File: src/rtl/fwd_pkg.sv
// Shared types for the forwarding scoreboard: pipeline entry layout and liveness helper.
package fwd_pkg;
    localparam int REG_W   = 5;
    localparam int SB_XLEN = 32;

    typedef struct packed {
        logic               valid;
        logic               we;
        logic               is_load;
        logic               ready;
        logic [REG_W-1:0]   rd;
        logic [SB_XLEN-1:0] data;
    } sb_entry_t;

    // Only entries that will really write a non-x0 register may forward or retire.
    function automatic logic is_live(sb_entry_t e);
        return e.valid && e.we && (e.rd != '0);
    endfunction
endpackage

File: src/rtl/fwd_scoreboard_if.sv
// Producer/consumer/writeback bundle between the core pipeline and fwd_scoreboard.
interface fwd_scoreboard_if #(
    parameter int XLEN = 32,
    parameter int NSRC = 2
);
    import fwd_pkg::*;

    logic                             hold;
    logic                             ex_valid;
    logic                             ex_we;
    logic                             ex_is_load;
    logic [REG_W-1:0]                 ex_rd;
    logic [XLEN-1:0]                  ex_result;
    logic [XLEN-1:0]                  mem_rdata;
    logic [NSRC-1:0][REG_W-1:0]       cons_rs;
    logic [NSRC-1:0]                  cons_used;
    logic [NSRC-1:0]                  fwd_hit;
    logic [NSRC-1:0][XLEN-1:0]        fwd_data;
    logic                             stall;
    logic                             wb_en;
    logic [REG_W-1:0]                 wb_rd;
    logic [XLEN-1:0]                  wb_data;
    logic [31:0]                      stall_cnt;
    logic [31:0]                      fwd_cnt;

    modport master (
        output hold, ex_valid, ex_we, ex_is_load, ex_rd, ex_result, mem_rdata,
               cons_rs, cons_used,
        input  fwd_hit, fwd_data, stall, wb_en, wb_rd, wb_data, stall_cnt, fwd_cnt
    );

    modport slave (
        input  hold, ex_valid, ex_we, ex_is_load, ex_rd, ex_result, mem_rdata,
               cons_rs, cons_used,
        output fwd_hit, fwd_data, stall, wb_en, wb_rd, wb_data, stall_cnt, fwd_cnt
    );
endinterface

File: src/rtl/fwd_match.sv
// One consumer source: youngest-first priority search over the tracked writeback stages.
module fwd_match
    import fwd_pkg::*;
#(
    parameter int XLEN  = 32,
    parameter int DEPTH = 2
) (
    input  sb_entry_t [DEPTH-1:0] entries,
    input  logic [REG_W-1:0]      rs,
    input  logic                  used,
    output logic                  hit,
    output logic [XLEN-1:0]       data,
    output logic                  unready
);
    logic found;

    // The first live match decides; an older ready copy must not mask a younger pending load.
    always_comb begin
        hit     = 1'b0;
        data    = '0;
        unready = 1'b0;
        found   = 1'b0;
        for (int k = 0; k < DEPTH; k++) begin
            if (!found && used && is_live(entries[k]) && entries[k].rd == rs) begin
                found = 1'b1;
                if (entries[k].ready) begin
                    hit  = 1'b1;
                    data = entries[k].data[XLEN-1:0];
                end else begin
                    unready = 1'b1;
                end
            end
        end
    end
endmodule

File: src/rtl/fwd_scoreboard.sv
// Result forwarding and load-use interlock over DEPTH (>=2) post-EX stages; XLEN <= SB_XLEN.
// Optional statistics counters are built when FWD_STATS_EN is defined.
module fwd_scoreboard
    import fwd_pkg::*;
#(
    parameter int XLEN  = SB_XLEN,
    parameter int DEPTH = 2,
    parameter int NSRC  = 2
) (
    input logic             clk,
    input logic             rst_n,
    fwd_scoreboard_if.slave bus
);
    sb_entry_t [DEPTH-1:0]     q;
    logic [NSRC-1:0]           hit_w;
    logic [NSRC-1:0][XLEN-1:0] data_w;
    logic [NSRC-1:0]           unready;
    logic                      stall;
    logic                      wb_live;

    for (genvar s = 0; s < NSRC; s++) begin : g_src
        fwd_match #(.XLEN(XLEN), .DEPTH(DEPTH)) u_match (
            .entries (q),
            .rs      (bus.cons_rs[s]),
            .used    (bus.cons_used[s]),
            .hit     (hit_w[s]),
            .data    (data_w[s]),
            .unready (unready[s])
        );
    end

    assign stall        = |unready;
    assign bus.stall    = stall;
    assign bus.fwd_hit  = hit_w;
    assign bus.fwd_data = data_w;

    always_comb begin
        wb_live     = is_live(q[DEPTH-1]);
        bus.wb_en   = wb_live && !bus.hold;
        bus.wb_rd   = wb_live ? q[DEPTH-1].rd : '0;
        bus.wb_data = wb_live ? q[DEPTH-1].data[XLEN-1:0] : '0;
    end

    // A stalled consumer enters as a bubble; a load picks up its memory data on the way to stage 1.
    always_ff @(posedge clk or negedge rst_n) begin
        if (!rst_n) begin
            q <= '0;
        end else if (!bus.hold) begin
            q[0] <= '{valid:   bus.ex_valid && !stall,
                      we:      bus.ex_we,
                      is_load: bus.ex_is_load,
                      ready:   !bus.ex_is_load,
                      rd:      bus.ex_rd,
                      data:    bus.ex_is_load ? {SB_XLEN{1'b0}} : SB_XLEN'(bus.ex_result)};
            q[1] <= q[0];
            if (q[0].valid && q[0].is_load) begin
                q[1].data  <= SB_XLEN'(bus.mem_rdata);
                q[1].ready <= 1'b1;
            end
            for (int k = 2; k < DEPTH; k++) q[k] <= q[k-1];
        end
    end

`ifdef FWD_STATS_EN
    logic [31:0] stall_q, fwd_q;

    always_ff @(posedge clk or negedge rst_n) begin
        if (!rst_n) begin
            stall_q <= '0;
            fwd_q   <= '0;
        end else if (!bus.hold) begin
            if (stall && stall_q != '1) stall_q <= stall_q + 32'd1;
            if (!stall && |hit_w && fwd_q != '1) fwd_q <= fwd_q + 32'd1;
        end
    end

    assign bus.stall_cnt = stall_q;
    assign bus.fwd_cnt   = fwd_q;
`else
    assign bus.stall_cnt = '0;
    assign bus.fwd_cnt   = '0;
`endif
endmodule
File: src/flat_wrapper.sv
// flat-port wrapper written by rule: the top's interface ports become plain ports
module fwd_scoreboard_flat import fwd_pkg::*;
#(
    parameter int XLEN  = SB_XLEN,
    parameter int DEPTH = 2,
    parameter int NSRC  = 2
)
  (clk, rst_n, bus_hold, bus_ex_valid, bus_ex_we, bus_ex_is_load, bus_ex_rd, bus_ex_result, bus_mem_rdata, bus_cons_rs, bus_cons_used, bus_fwd_hit, bus_fwd_data, bus_stall, bus_wb_en, bus_wb_rd, bus_wb_data, bus_stall_cnt, bus_fwd_cnt);
  fwd_scoreboard_if #(.XLEN(XLEN), .NSRC(NSRC)) bus_i ();
  input logic clk;
  input logic rst_n;
  input wire logic [$bits(bus_i.hold)-1:0] bus_hold;
  input wire logic [$bits(bus_i.ex_valid)-1:0] bus_ex_valid;
  input wire logic [$bits(bus_i.ex_we)-1:0] bus_ex_we;
  input wire logic [$bits(bus_i.ex_is_load)-1:0] bus_ex_is_load;
  input wire logic [$bits(bus_i.ex_rd)-1:0] bus_ex_rd;
  input wire logic [$bits(bus_i.ex_result)-1:0] bus_ex_result;
  input wire logic [$bits(bus_i.mem_rdata)-1:0] bus_mem_rdata;
  input wire logic [$bits(bus_i.cons_rs)-1:0] bus_cons_rs;
  input wire logic [$bits(bus_i.cons_used)-1:0] bus_cons_used;
  output wire logic [$bits(bus_i.fwd_hit)-1:0] bus_fwd_hit;
  output wire logic [$bits(bus_i.fwd_data)-1:0] bus_fwd_data;
  output wire logic [$bits(bus_i.stall)-1:0] bus_stall;
  output wire logic [$bits(bus_i.wb_en)-1:0] bus_wb_en;
  output wire logic [$bits(bus_i.wb_rd)-1:0] bus_wb_rd;
  output wire logic [$bits(bus_i.wb_data)-1:0] bus_wb_data;
  output wire logic [$bits(bus_i.stall_cnt)-1:0] bus_stall_cnt;
  output wire logic [$bits(bus_i.fwd_cnt)-1:0] bus_fwd_cnt;
  assign bus_i.hold = bus_hold;
  assign bus_i.ex_valid = bus_ex_valid;
  assign bus_i.ex_we = bus_ex_we;
  assign bus_i.ex_is_load = bus_ex_is_load;
  assign bus_i.ex_rd = bus_ex_rd;
  assign bus_i.ex_result = bus_ex_result;
  assign bus_i.mem_rdata = bus_mem_rdata;
  assign bus_i.cons_rs = bus_cons_rs;
  assign bus_i.cons_used = bus_cons_used;
  assign bus_fwd_hit = bus_i.fwd_hit;
  assign bus_fwd_data = bus_i.fwd_data;
  assign bus_stall = bus_i.stall;
  assign bus_wb_en = bus_i.wb_en;
  assign bus_wb_rd = bus_i.wb_rd;
  assign bus_wb_data = bus_i.wb_data;
  assign bus_stall_cnt = bus_i.stall_cnt;
  assign bus_fwd_cnt = bus_i.fwd_cnt;
  fwd_scoreboard #(.XLEN(XLEN), .DEPTH(DEPTH), .NSRC(NSRC)) u_core (.clk(clk), .rst_n(rst_n), .bus(bus_i));
endmodule
File: config.mk
export PLATFORM = asap7
export DESIGN_NAME = fwd_scoreboard_flat
export DESIGN_NICKNAME = d
export VERILOG_FILES = /design/src/rtl/fwd_pkg.sv /design/src/rtl/fwd_scoreboard_if.sv /design/src/rtl/fwd_match.sv /design/src/rtl/fwd_scoreboard.sv /design/src/flat_wrapper.sv
export SDC_FILE = /design/constraint.sdc
export NUM_CORES = 1
export LEC_CHECK = 0
export BUFFER_PORTS_ARGS = -buffer_cell BUFx2_ASAP7_75t_R
export CORE_MARGIN = 2
export CORE_UTILIZATION = 50
export CORNER = BC
export CTS_CLUSTER_DIAMETER = 40
export CTS_CLUSTER_SIZE = 28
export DETAILED_ROUTE_END_ITERATION = 7
export GPL_TIMING_DRIVEN = 0
export PLACE_DENSITY_LB_ADDON = 0.05
export SYNTH_ARGS = -nofsm -noshare
export SYNTH_HDL_FRONTEND = slang
export SYNTH_SLANG_ARGS = --single-unit
File: constraint.sdc
# times in ps, capacitances in fF
create_clock -name clk -period 360 [get_ports clk]
set_input_delay 18 -clock clk [delete_from_list [all_inputs] [get_ports clk]]
set_output_delay 18 -clock clk [all_outputs]
set_load 5 [all_outputs]
---- After elaboration in Yosys (flattened, before gate mapping) ----
Index checks and enable logic that the tools add are counted.
storage, ports and cells
  register bits ........................... 81
  input bits .............................. 87
  word-level logic and storage cells ...... 68
cells by class
  eq/ne operators ......................... 4
  multiplexer cells ....................... 28
  reductions and logical operators ........ 25
operator list
  cell                 count
  two-way mux 32 bit   10
  equality test 5 bit  4
  logical AND 1 bit    17
  two-way mux 1 bit    17
  nonzero test 5 bit   2
  zero test 1 bit      5
  two-way mux 5 bit    1
  OR reduction 2 bit   1

---- Longest topological paths before layout ----
Gate-level depths: netlist of the first run.
  depth after elaboration ................. 13
  mapped depth ............................ 10
  gate-level depth less buffers ........... 6

---- Cells and area by module ----
From an unflattened synthesis of the first run, not the netlist that was laid out.
second synthesis, totals
  cell total of the unflattened synthesis .. 801
  area, all modules ....................... 98.225 µm²
modules (own cells, without submodules)
  module          instances  cells each  area each (µm²)  seq. area each (µm²)
  fwd_scoreboard  1          505         67.083           31.085
  fwd_match       2          148         15.571           0.000

---- Least setup slack after synthesis of the first run ----
Ideal clock, no wire load.
  path kind ............................... reg2out
  from .................................... reg u_core.q[33] in the netlist's numbering
  to ...................................... out bus_fwd_hit[1]
  arrival time ............................ 230.9 ps
  setup slack ............................. 111.1 ps
  cell stages (with the launch flop) ...... 9
  cells stage by stage .................... DFFASRHQNx1 XNOR2x2 OR4x1 OR4x1 AND5x1 NAND2x2 BUFx12f NAND2x1 BUFx2
on the way
  word-level cells in the longest chain between the ends .. 10
  elaborated cells between the ends (all ways) .. 13
ends and longest elaborated chain
  element                         RTL line              source
  start: declaration              fwd_scoreboard.sv:14  sb_entry_t [DEPTH-1:0] q;
  nonzero test 5 bit              fwd_pkg.sv:17         return e.valid && e.we && (e.rd != '0);
  logical AND 1 bit               fwd_pkg.sv:17
  logical AND 1 bit               fwd_match.sv:24       if (!found && used && is_live(entries[k]) && entries[k].rd == rs) begin
  logical AND 1 bit *             fwd_match.sv:24
  two-way mux 1 bit               fwd_match.sv:24
  zero test 1 bit                 fwd_match.sv:24
  logical AND 1 bit (3 in a row)  fwd_match.sv:24
  two-way mux 1 bit *             fwd_match.sv:24
  end: declaration                flat_wrapper.sv:21    output wire logic [$bits(bus_i.fwd_hit)-1:0] bus_fwd_hit;
Mark *: on every way between the ends. The rest lies on a longest branch, timed or not.

---- Worst setup path in the final report of the first run ----
Ends and elaborated chain as after synthesis.

==> impl_metrics.tcl, run 1 <==
set metrics [dict create \
    run_status "complete, no violations" \
    synthesis.instances 589 \
    fin_nets 1135 \
    avgSynthCellArea_sq_um 0.1383 \
    worstReg2RegStart "u_core.q[33]$_DFFE_PN0N_" \
    numCtsBuffers 9 \
    setup.worst_path.start_class "flop" \
    detailed_placer_s_ending_hpwl_um 1974 \
    fillCellCount 847 \
    grt_first_pass_wirelength_um 3806 \
    setup.worst_path.end "bus_fwd_hit[1]" \
    routed_via_density 6.581 \
    worst_min_delay_path_category "in -> reg" \
    total_number_of_placement_rows 46 \
    timing.rr.end "u_core.q[40]$_DFFE_PN0N_" \
    path_clk_slew_ps 17 \
    cap_viol_max_count 0 \
    synth_cell_types 30 \
    clock.fmax_mhz 2951 \
    io-pin-count 256 \
    worstRegToRegCells 6 \
    worst_ir_drop_vdd_uv 2131 \
    insertion_delay_of_the_later_clocked_pin_in_the_worst_skew_pair_ps 48 \
    diodes 0 \
    post-route-util_pct 72.95 \
    grt_start_max_net_pins 82 \
    gr-usage-all-layers_pct 10.59 \
    residual_antenna_violating_net_count_after_detailed_routing 0 \
    drc 0 \
    syn2layout_area_growth_pct 41.15 \
    die_height_um 16.76 \
    max-clock-path-buffers 2 \
    detailroute.via_count 7535 \
    whs_path_depth 5 \
    layout_min_cycle_time_ps 338.9 \
    cts_root_buf "BUFx4" \
    drt-wirelength-per-cell_um 2.215 \
    fp.coreArea_sq_um 157.6 \
    relative_slew_margins_pct 82.68 \
    leakage_nw 60.73 \
    critical_path.endpoint_type "output pin" \
    via_count_of_the_first_global_routing_pass 6877 \
    die_w_um 16.76 \
    synth.cell_area_sq_um 81.46 \
    setup_repair_after_global_routing_missed_its_margin "no" \
    number_of_gates_resized_after_cts 0 \
    final_layout_size_suffix_gt1_share_pct 47.96 \
    clock_net_sink_count 81 \
    worst-slew-pin-transition_ps 55.42 \
    sequential_to_total_area_share_from_yosys_stat_pct 37.69 \
    cts_tree "built" \
    reg2reg_slack_ps 135 \
    timing.final.setup_violations 0 \
    port_buffers 190 \
    finalHoldViolCount 0 \
    timing.critical_path.from "u_core.q[33]$_DFFE_PN0N_" \
    cts_htree_levels 3 \
    post-layout-total-power_w 0.0009251 \
    initial_core_util_pct 51.68 \
    postSynthRegisterBits 81 \
    worstPathRequired_ps 342 \
    drtIter0Drc 121 \
    yosys_warns 1 \
    finalCritPeriodShare_pct 94.14 \
    largest_register_ffs 81 \
    setup_total_negative_slack_ps 0 \
    gr-total-overflow 0 \
    cp.arrival_ps 321 \
    slew_viol_final 0 \
    power-per-cell-area_nw_per_um2 8046 \
    critical_path_peak_fanout 10 \
    regMostFlops "u_core.q" \
    drt-total-wl_um 2536 \
    worst_case_clock_skew_ps 3.193 \
    drt_first_pass_iters 5 \
    criticalPathCategory "reg -> out" \
    design.die.area_sq_um 281.0 \
    largest_registers "u_core.q: 81 flops" \
    place_congestion 0.6184 \
]
==> routing by layer <==
metal	GRT usage, %	part of all wire [%]	wire [um]	up-vias
M2	21.37	32	808	3976
M6	0	0	0	0
M7	0	0	0	-
M4	4.564	13	335	164
M3	21.40	48	1220	671
M5	4.420	6.7	171	0
M1	-	-	-	2724
==> per-stage QoR <==
stage	cell area [sq um]	setup WS (ps)	hold slack [ps]	instances
2_1_floorplan	87.71	111.1	1.097	732
3_3_place_gp	104.2	77.55	32.11	1014
3_5_place_dp	104.2	78.40	32.18	1014
4_1_cts	113.4	24.14	0.02467	1130
5_1_grt	115.0	13.12	1.523	1145
6_report	115.0	21.11	2.208	1145
==> how the worst min path moves through the flow <==
stage | start | endpoint | slack, ps
2_1_floorplan | rst_n | u_core.q[0]$_DFFE_PN0N_ | 1
3_3_place_gp | bus_ex_rd[0] | u_core.q[32]$_DFFE_PN0N_ | 32
3_5_place_dp | bus_ex_rd[4] | u_core.q[36]$_DFFE_PN0N_ | 32
4_1_cts | bus_ex_result[6] | u_core.q[6]$_DFFE_PN0N_ | 0.02
5_1_grt | bus_ex_rd[0] | u_core.q[32]$_DFFE_PN0N_ | 2
6_report | bus_ex_result[12] | u_core.q[12]$_DFFE_PN0N_ | 2
==> power by group <==
| group | internal, W | switching, W | total, W |
|---|---|---|---|
| Combinational | 0.000142 | 0.000176 | 0.000318 |
| Clock | 0.000121 | 0.000115 | 0.000236 |
| Sequential | 0.000305 | 0.0000668 | 0.000371 |
| Total | 0.000568 | 0.000357 | 0.000925 |
==> synthesized netlist by cell type (all sizes together) <==
cell type	instances	area, sq um
DFFASRHQN	81	30.71
XOR2	8	1.283
OA21	9	0.9185
OA22	1	0.1458
NAND2	46	4.141
OA211	33	3.849
BUF	112	9.564
AOI21	34	3.966
TIELO	1	0.04374
INV	47	2.056
OAI21	32	3.732
AND2	7	0.6124
AOI211	1	0.1750
OR3	35	3.062
TIEHI	1	0.04374
AO21	9	0.7873
OR2	4	0.3499
AND3	1	0.08748
XNOR2	10	1.633
AND4	4	0.4082
OR4	4	0.4082
NAND3	1	0.1604
AND5	3	0.3499
OAI22	65	9.477
NOR2	40	3.499
==> layout make-up <==
cell class / count / area [sq um] / share of cell area [%]
Multi-Input combinational cell: 347 / 39.05 / 33.96
Sequential cell: 81 / 30.71 / 26.71
Timing Repair Buffer: 305 / 22.73 / 19.77
Buffer: 112 / 9.564 / 8.319
Tie cell: 145 / 6.342 / 5.516
Tap cell: 92 / 2.683 / 2.333
Inverter: 47 / 2.056 / 1.788
Clock buffer: 15 / 1.779 / 1.547
Clock inverter: 1 / 0.07290 / 0.06340
==> worst max-delay path, stage by stage, from the launching register on <==
cell	delay, ps
DFFASRHQNx1	59
XNOR2x2	31
OR4x1	23
OR4x1	35
AND5x1	28
NAND2x2	28
BUFx12f	22
NAND2x1	8
BUFx2	15
BUFx2	19
==> cell usage in the layout (no fill, tap or decap), types with 6 or more instances in the layout <==
cell,count
DFFASRHQNx1,81
BUFx4,9
TIEHIx1,81
AOI21x1,34
OR3x1,35
XNOR2x2,8
XOR2x2,8
OA21x2,9
OA211x2,33
OAI21x1,32
AND2x2,7
BUFx12f,6
OAI22x1,65
NAND2x1,44
AO21x1,9
NOR2x1,40
BUFx2,406
TIELOx1,64
INVx1,47
==> cell families (layout without fill, tap and decap cells) <==
group / Yosys count / after routing / synth area share, %
other: 2 / 145 / 0.1074
XOR/XNOR: 18 / 18 / 3.580
buffers and inverters: 159 / 480 / 14.27
AO/OA/AOI/OAI: 184 / 184 / 28.30
flip-flops: 81 / 81 / 37.69
AND/OR/NAND/NOR: 145 / 145 / 16.06
==> timing repair <==
item | in CTS | in global routing
hold buffers | 100 | 13
setup buffers | 0 | 0
endpoints found under the hold margin | 72 | 51
setup endpoints to repair | 0 | 0
Note: power is estimated with default switching activity, not from simulation.
==> run 2: changes to the inputs <==
--- a/config.mk
+++ b/config.mk
@@ -6,9 +6,11 @@
 export NUM_CORES = 1
 export LEC_CHECK = 0
 export BUFFER_PORTS_ARGS = -buffer_cell BUFx2_ASAP7_75t_R
+export CORE_ASPECT_RATIO = 1.4
 export CORE_MARGIN = 2
 export CORE_UTILIZATION = 50
 export CORNER = BC
+export CTS_BUF_LIST = BUFx16f_ASAP7_75t_R
 export CTS_CLUSTER_DIAMETER = 40
 export CTS_CLUSTER_SIZE = 28
 export DETAILED_ROUTE_END_ITERATION = 7
==> impl_metrics.tcl, run 2 (synthesis gave the netlist of run 1 again) <==
set metrics [dict create \
    setup_repair_after_global_routing_missed_its_margin "no" \
    finalHoldViolCount 3 \
    finalCritPeriodShare_pct 89.22 \
    post-route-util_pct 69.76 \
    holdBufCountCts 23 \
    total_number_of_placement_rows 55 \
    grt_start_max_net_pins 82 \
    drc 0 \
    reg2reg_slack_ps 141 \
    max-clock-path-buffers 2 \
    post-layout-total-power_w 0.001065 \
    die_height_um 19.10 \
    detailroute.via_count 6833 \
    worstRegToRegCells 6 \
    layout_min_cycle_time_ps 321.2 \
    port_buffers 190 \
    whs_ps -0.9336 \
    io-pin-count 256 \
    leakage_nw 58.72 \
    clock_net_sink_count 81 \
    gr-total-overflow 0 \
    postCtsSetupRepairBufs 0 \
    insertion_delay_of_the_later_clocked_pin_in_the_worst_skew_pair_ps 38 \
    final_layout_size_suffix_gt1_share_pct 43.27 \
    drt-wirelength-per-cell_um 2.264 \
    detailed_placer_s_ending_hpwl_um 2000 \
    cp.arrival_ps 303 \
    critical_path.endpoint_type "output pin" \
    design.die.area_sq_um 282.5 \
    drt-total-wl_um 2436 \
    place_congestion 0.5903 \
    layout.cells.most_common_list "316 x BUFx2, 81 x DFFASRHQNx1, 81 x TIEHIx1" \
    relative_slew_margins_pct 71.72 \
    critical_path_peak_fanout 10 \
    violations "negative hold slack" \
    number_of_gates_resized_after_cts 0 \
    clock.fmax_mhz 3113 \
    diodes 0 \
    cap_viol_max_count 0 \
    die_w_um 14.79 \
    fp.coreArea_sq_um 158.8 \
    worst_min_delay_path_category "in -> async" \
    preCtsSetupSlack_ps 82.15 \
    drt_first_pass_iters 4 \
    path_clk_slew_ps 11 \
    syn2layout_area_growth_pct 35.98 \
    setup.worst_path.start_class "flop" \
    numCtsBuffers 9 \
    fin_ws_ps 38.79 \
    initial_core_util_pct 51.30 \
    worst_ir_drop_vdd_uv 4605 \
    timing.rr.end "u_core.q[40]$_DFFE_PN0N_" \
    largest_registers "u_core.q: 81 flops" \
    worstPathRequired_ps 342 \
    gr-usage-all-layers_pct 10.25 \
    power-per-cell-area_nw_per_um2 9617 \
    worst_case_clock_skew_ps 3.266 \
    run_status "finished, violations left" \
    timing.final.setup_violations 0 \
    residual_antenna_violating_net_count_after_detailed_routing 0 \
    via_count_of_the_first_global_routing_pass 6719 \
    drtIter0Drc 145 \
    cts_htree_levels 3 \
    largest_register_ffs 81 \
    fin_nets 1048 \
    grt_first_pass_wirelength_um 3657 \
    routed_via_density 6.350 \
    criticalPathCategory "reg -> out" \
    cts_root_buf "BUFx16f" \
    final_common_cell "BUFx2" \
    worst-slew-pin-transition_ps 90.49 \
    cts_tree "built" \
    regMostFlops "u_core.q" \
    worstReg2RegStart "u_core.q[36]$_DFFE_PN0N_" \
    setup_total_negative_slack_ps 0 \
    slew_viol_final 0 \
]
## run 2: how the worst max path moves through the flow
stage	start	end	slack (ps)	cells past startpoint
finish	u_core.q[36]$_DFFE_PN0N_	bus_fwd_hit[1]	39	9
global route	u_core.q[36]$_DFFE_PN0N_	bus_fwd_hit[1]	29	9
detailed placement	u_core.q[33]$_DFFE_PN0N_	bus_fwd_hit[1]	82	9
floorplan	u_core.q[33]$_DFFE_PN0N_	bus_fwd_hit[1]	111	8
global placement	u_core.q[33]$_DFFE_PN0N_	bus_fwd_hit[1]	84	9
CTS	u_core.q[33]$_DFFE_PN0N_	bus_fwd_hit[1]	41	9
## run 2: cell type report
cell class,count,area [sq um]
Timing Repair Buffer,218,16.39
Tap cell,110,3.208
Tie cell,145,6.342
Sequential cell,81,30.71
Fill cell,910,48.01
Multi-Input combinational cell,347,39.05
Clock buffer,9,2.887
Inverter,47,2.056
Clock inverter,7,0.5686
Buffer,112,9.564
## run 2: power by group
| group | leakage, nW | switching (W) | total [W] | internal [W] |
|---|---|---|---|---|
| logic | 46.1 | 0.000169 | 0.000296 | 0.000127 |
| registers | 9.29 | 0.0000667 | 0.000374 | 0.000307 |
| clock network | 3.34 | 0.000158 | 0.000396 | 0.000237 |
| total | 58.7 | 0.000394 | 0.00107 | 0.000671 |
## run 2: layer usage
layer,GRT usage (%),wire length (um),up-vias
M1,-,-,2551
M2,18.49,722,3560
M3,21.51,1219,537
M4,4.744,281,179
M5,5.154,205,4
M6,0,0,2
M7,0.2204,6,-
## run 2: per-stage QoR
step | instances | cell area (sq um)
detailed placement | 1032 | 104.8
finish | 1076 | 110.8
global route | 1076 | 110.8
floorplan | 732 | 87.71
CTS | 1071 | 109.9
global placement | 1032 | 104.8
## run 2: worst max-delay path: stages, from the launching register on
cell and delay (ps):
DFFASRHQNx1 60, XNOR2x1 22, OR4x1 27, OR4x1 33, AND5x1 26, NAND2x2 27
BUFx12f 22, NAND2x1 7, BUFx2 14, BUFx2 19
==> run 3: changes to the inputs <==
--- a/config.mk
+++ b/config.mk
@@ -18,4 +18,6 @@
 export PLACE_DENSITY_LB_ADDON = 0.05
 export SYNTH_ARGS = -nofsm -noshare
 export SYNTH_HDL_FRONTEND = slang
+export SYNTH_HIERARCHICAL = 1
+export SYNTH_MINIMUM_KEEP_SIZE = 0
 export SYNTH_SLANG_ARGS = --single-unit
==> impl_metrics.tcl, run 3 <==
set metrics [dict create \
    total_number_of_placement_rows 60 \
    timing.final.setup_violations 0 \
    path_clk_slew_ps 11 \
    setup_repair_after_global_routing_missed_its_margin "no" \
    cts_root_buf "BUFx16f" \
    whs_ps 1.709 \
    drt-total-wl_um 3238 \
    avgSynthCellArea_sq_um 0.1225 \
    dp_cells 1250 \
    setup_total_negative_slack_ps 0 \
    violations "max-slew violations" \
    layout.cells.most_common_list "335 x BUFx2, 88 x INVx1, 81 x DFFASRHQNx1, 81 x TIEHIx1, 69 x AND4x1" \
    timing.critical_path.buf_inv 3 \
    worst_min_delay_path_category "in -> reg" \
    die_w_um 15.81 \
    cp_slowest_stage_delay_ps 53 \
    gr-usage-all-layers_pct 11.63 \
    diodes 0 \
    regMostFlops "u_core/q" \
    number_of_gates_resized_after_cts 0 \
    relative_slew_margins_pct -16.65 \
    grt_start_max_net_pins 82 \
    insertion_delay_of_the_later_clocked_pin_in_the_worst_skew_pair_ps 39 \
    initial_core_util_pct 51.42 \
    layout_min_cycle_time_ps 293.3 \
    cp.arrival_ps 275 \
    leakage_nw 73.70 \
    worst_case_clock_skew_ps 4.076 \
    placement_cell_area_sq_um 121.2 \
    seqCellArea_sq_um 30.71 \
    drt_first_pass_iters 4 \
    drt-wirelength-per-cell_um 2.500 \
    finalHoldViolCount 0 \
    slew_viol_final 53 \
    run_status "finished, violations left" \
    port_buffers 190 \
    design.die.area_sq_um 324.6 \
    routed_via_density 7.160 \
    worstPathRequired_ps 342 \
    finalInstanceArea_sq_um 126.7 \
    final-instance-count-excl-fill 1295 \
    syn2layout_area_growth_pct 29.78 \
    critPathTopFamily "simple AND/OR/NAND/NOR gates" \
    clock_net_sink_count 81 \
    clock.fmax_mhz 3410 \
    fillCellCount 1180 \
    drtIter0Drc 254 \
    detailed_placer_s_ending_hpwl_um 2501 \
    final_layout_size_suffix_gt1_share_pct 46.47 \
    via_count_of_the_first_global_routing_pass 8337 \
    worst_ir_drop_vdd_uv 4382 \
    place_congestion 0.5927 \
    cts_tree "built" \
    max-clock-path-buffers 2 \
    yosys_warns 35 \
    criticalPathCategory "reg -> out" \
    detailroute.via_count 9272 \
    fin_nets 1257 \
    synthesis.instances 797 \
    critical_path.slowest_cell "DFFASRHQNx1" \
    finalCritPeriodShare_pct 81.46 \
    multi_input_logic_area_sq_um 50.81 \
    drc 0 \
    largest_register_ffs 81 \
    residual_antenna_violating_net_count_after_detailed_routing 0 \
    worst-slew-pin-transition_ps 373.3 \
    cap_viol_max_count 0 \
    final_common_cell "BUFx2" \
    setup.worst_path.start_class "flop" \
    power-per-cell-area_nw_per_um2 9238 \
    fp.coreArea_sq_um 189.8 \
    critical_path_peak_fanout 10 \
    gr-total-overflow 0 \
    io-pin-count 256 \
    die_height_um 20.53 \
    critical_path.cell_chain "INVx1 -> XNOR2x2 -> AND4x2 -> BUFx3 -> AND3x1 -> AO21x1 -> OR2x2 -> BUFx2" \
    largest_registers "u_core/q: 81 flops" \
    post-route-util_pct 66.74 \
    synth.cell_area_sq_um 97.61 \
    critical_path.endpoint_type "output pin" \
    numCtsBuffers 9 \
    grt_first_pass_wirelength_um 4749 \
    cts_htree_levels 3 \
]
-- run 3: final timing paths --
check,to,start,slack (ps),depth (start not counted)
worst max-delay path,bus_stall,u_core/q[77]$_DFFE_PN0N_,67,8
worst min-delay path,u_core/q[0]$_DFFE_PN0N_,bus_ex_result[0],2,3
worst max register to register,u_core/q[40]$_DFFE_PN0N_,u_core/q[73]$_DFFE_PN0N_,119,8
worst min register to register,u_core/q[37]$_DFFE_PN0N_,u_core/q[37]$_DFFE_PN0N_,40,1
max in group asynchronous,u_core/q[41]$_DFFE_PN0N_,rst_n,242,1
min in group asynchronous,u_core/q[46]$_DFFE_PN0N_,rst_n,9,1
-- run 3: routing by layer --
layer / part of all wire [%] / global-route usage, % / wire length (um)
M2: 31 / 23.00 / 1003
M3: 51 / 24.72 / 1655
M4: 12 / 4.103 / 386
M5: 5.9 / 4.732 / 192
M6: 0 / 0 / 0
M7: 0 / 0 / 0
-- run 3: layout make-up --
type                    instances  area share, %
multi-input cells             478          40.11
flip-flops and latches         81          24.24
clock inverters                 7         0.3683
tie cells                     145          5.006
plain buffers                 149          9.621
clock buffers                   9          2.279
repair buffers                219          12.60
inverters                      87          3.015
well taps                     120          2.762
-- run 3: tightest hold or removal path: cells and delay by family --
family / cells / cell delay [ps]
AO/OA/AOI/OAI: 1 / 13
AND/OR/NAND/NOR: 1 / 11
buffers and inverters: 1 / 10
-- run 3: per-stage QoR --
stage / total power [W] / setup WS, ps
finish: 0.001170 / 66.74
global route: 0.001196 / 58.60
CTS: 0.001164 / 69.46
detailed placement: 0.0007707 / 112.7
global placement: 0.0007680 / 113.2
floorplan: 0.0006800 / 133.7
-- run 3: what timing repair did --
action                    in CTS  in global routing
hold buffers                  25                  4
setup buffers                  0                  0
hold endpoints to repair      25                  4
-- run 3: report_power, final --
group / switching, W / leakage [nW] / internal, W
combinational: 0.000264 / 61.2 / 0.000171
clock: 0.000157 / 3.23 / 0.000235
sequential: 0.0000317 / 9.29 / 0.000312
total: 0.000453 / 73.7 / 0.000717
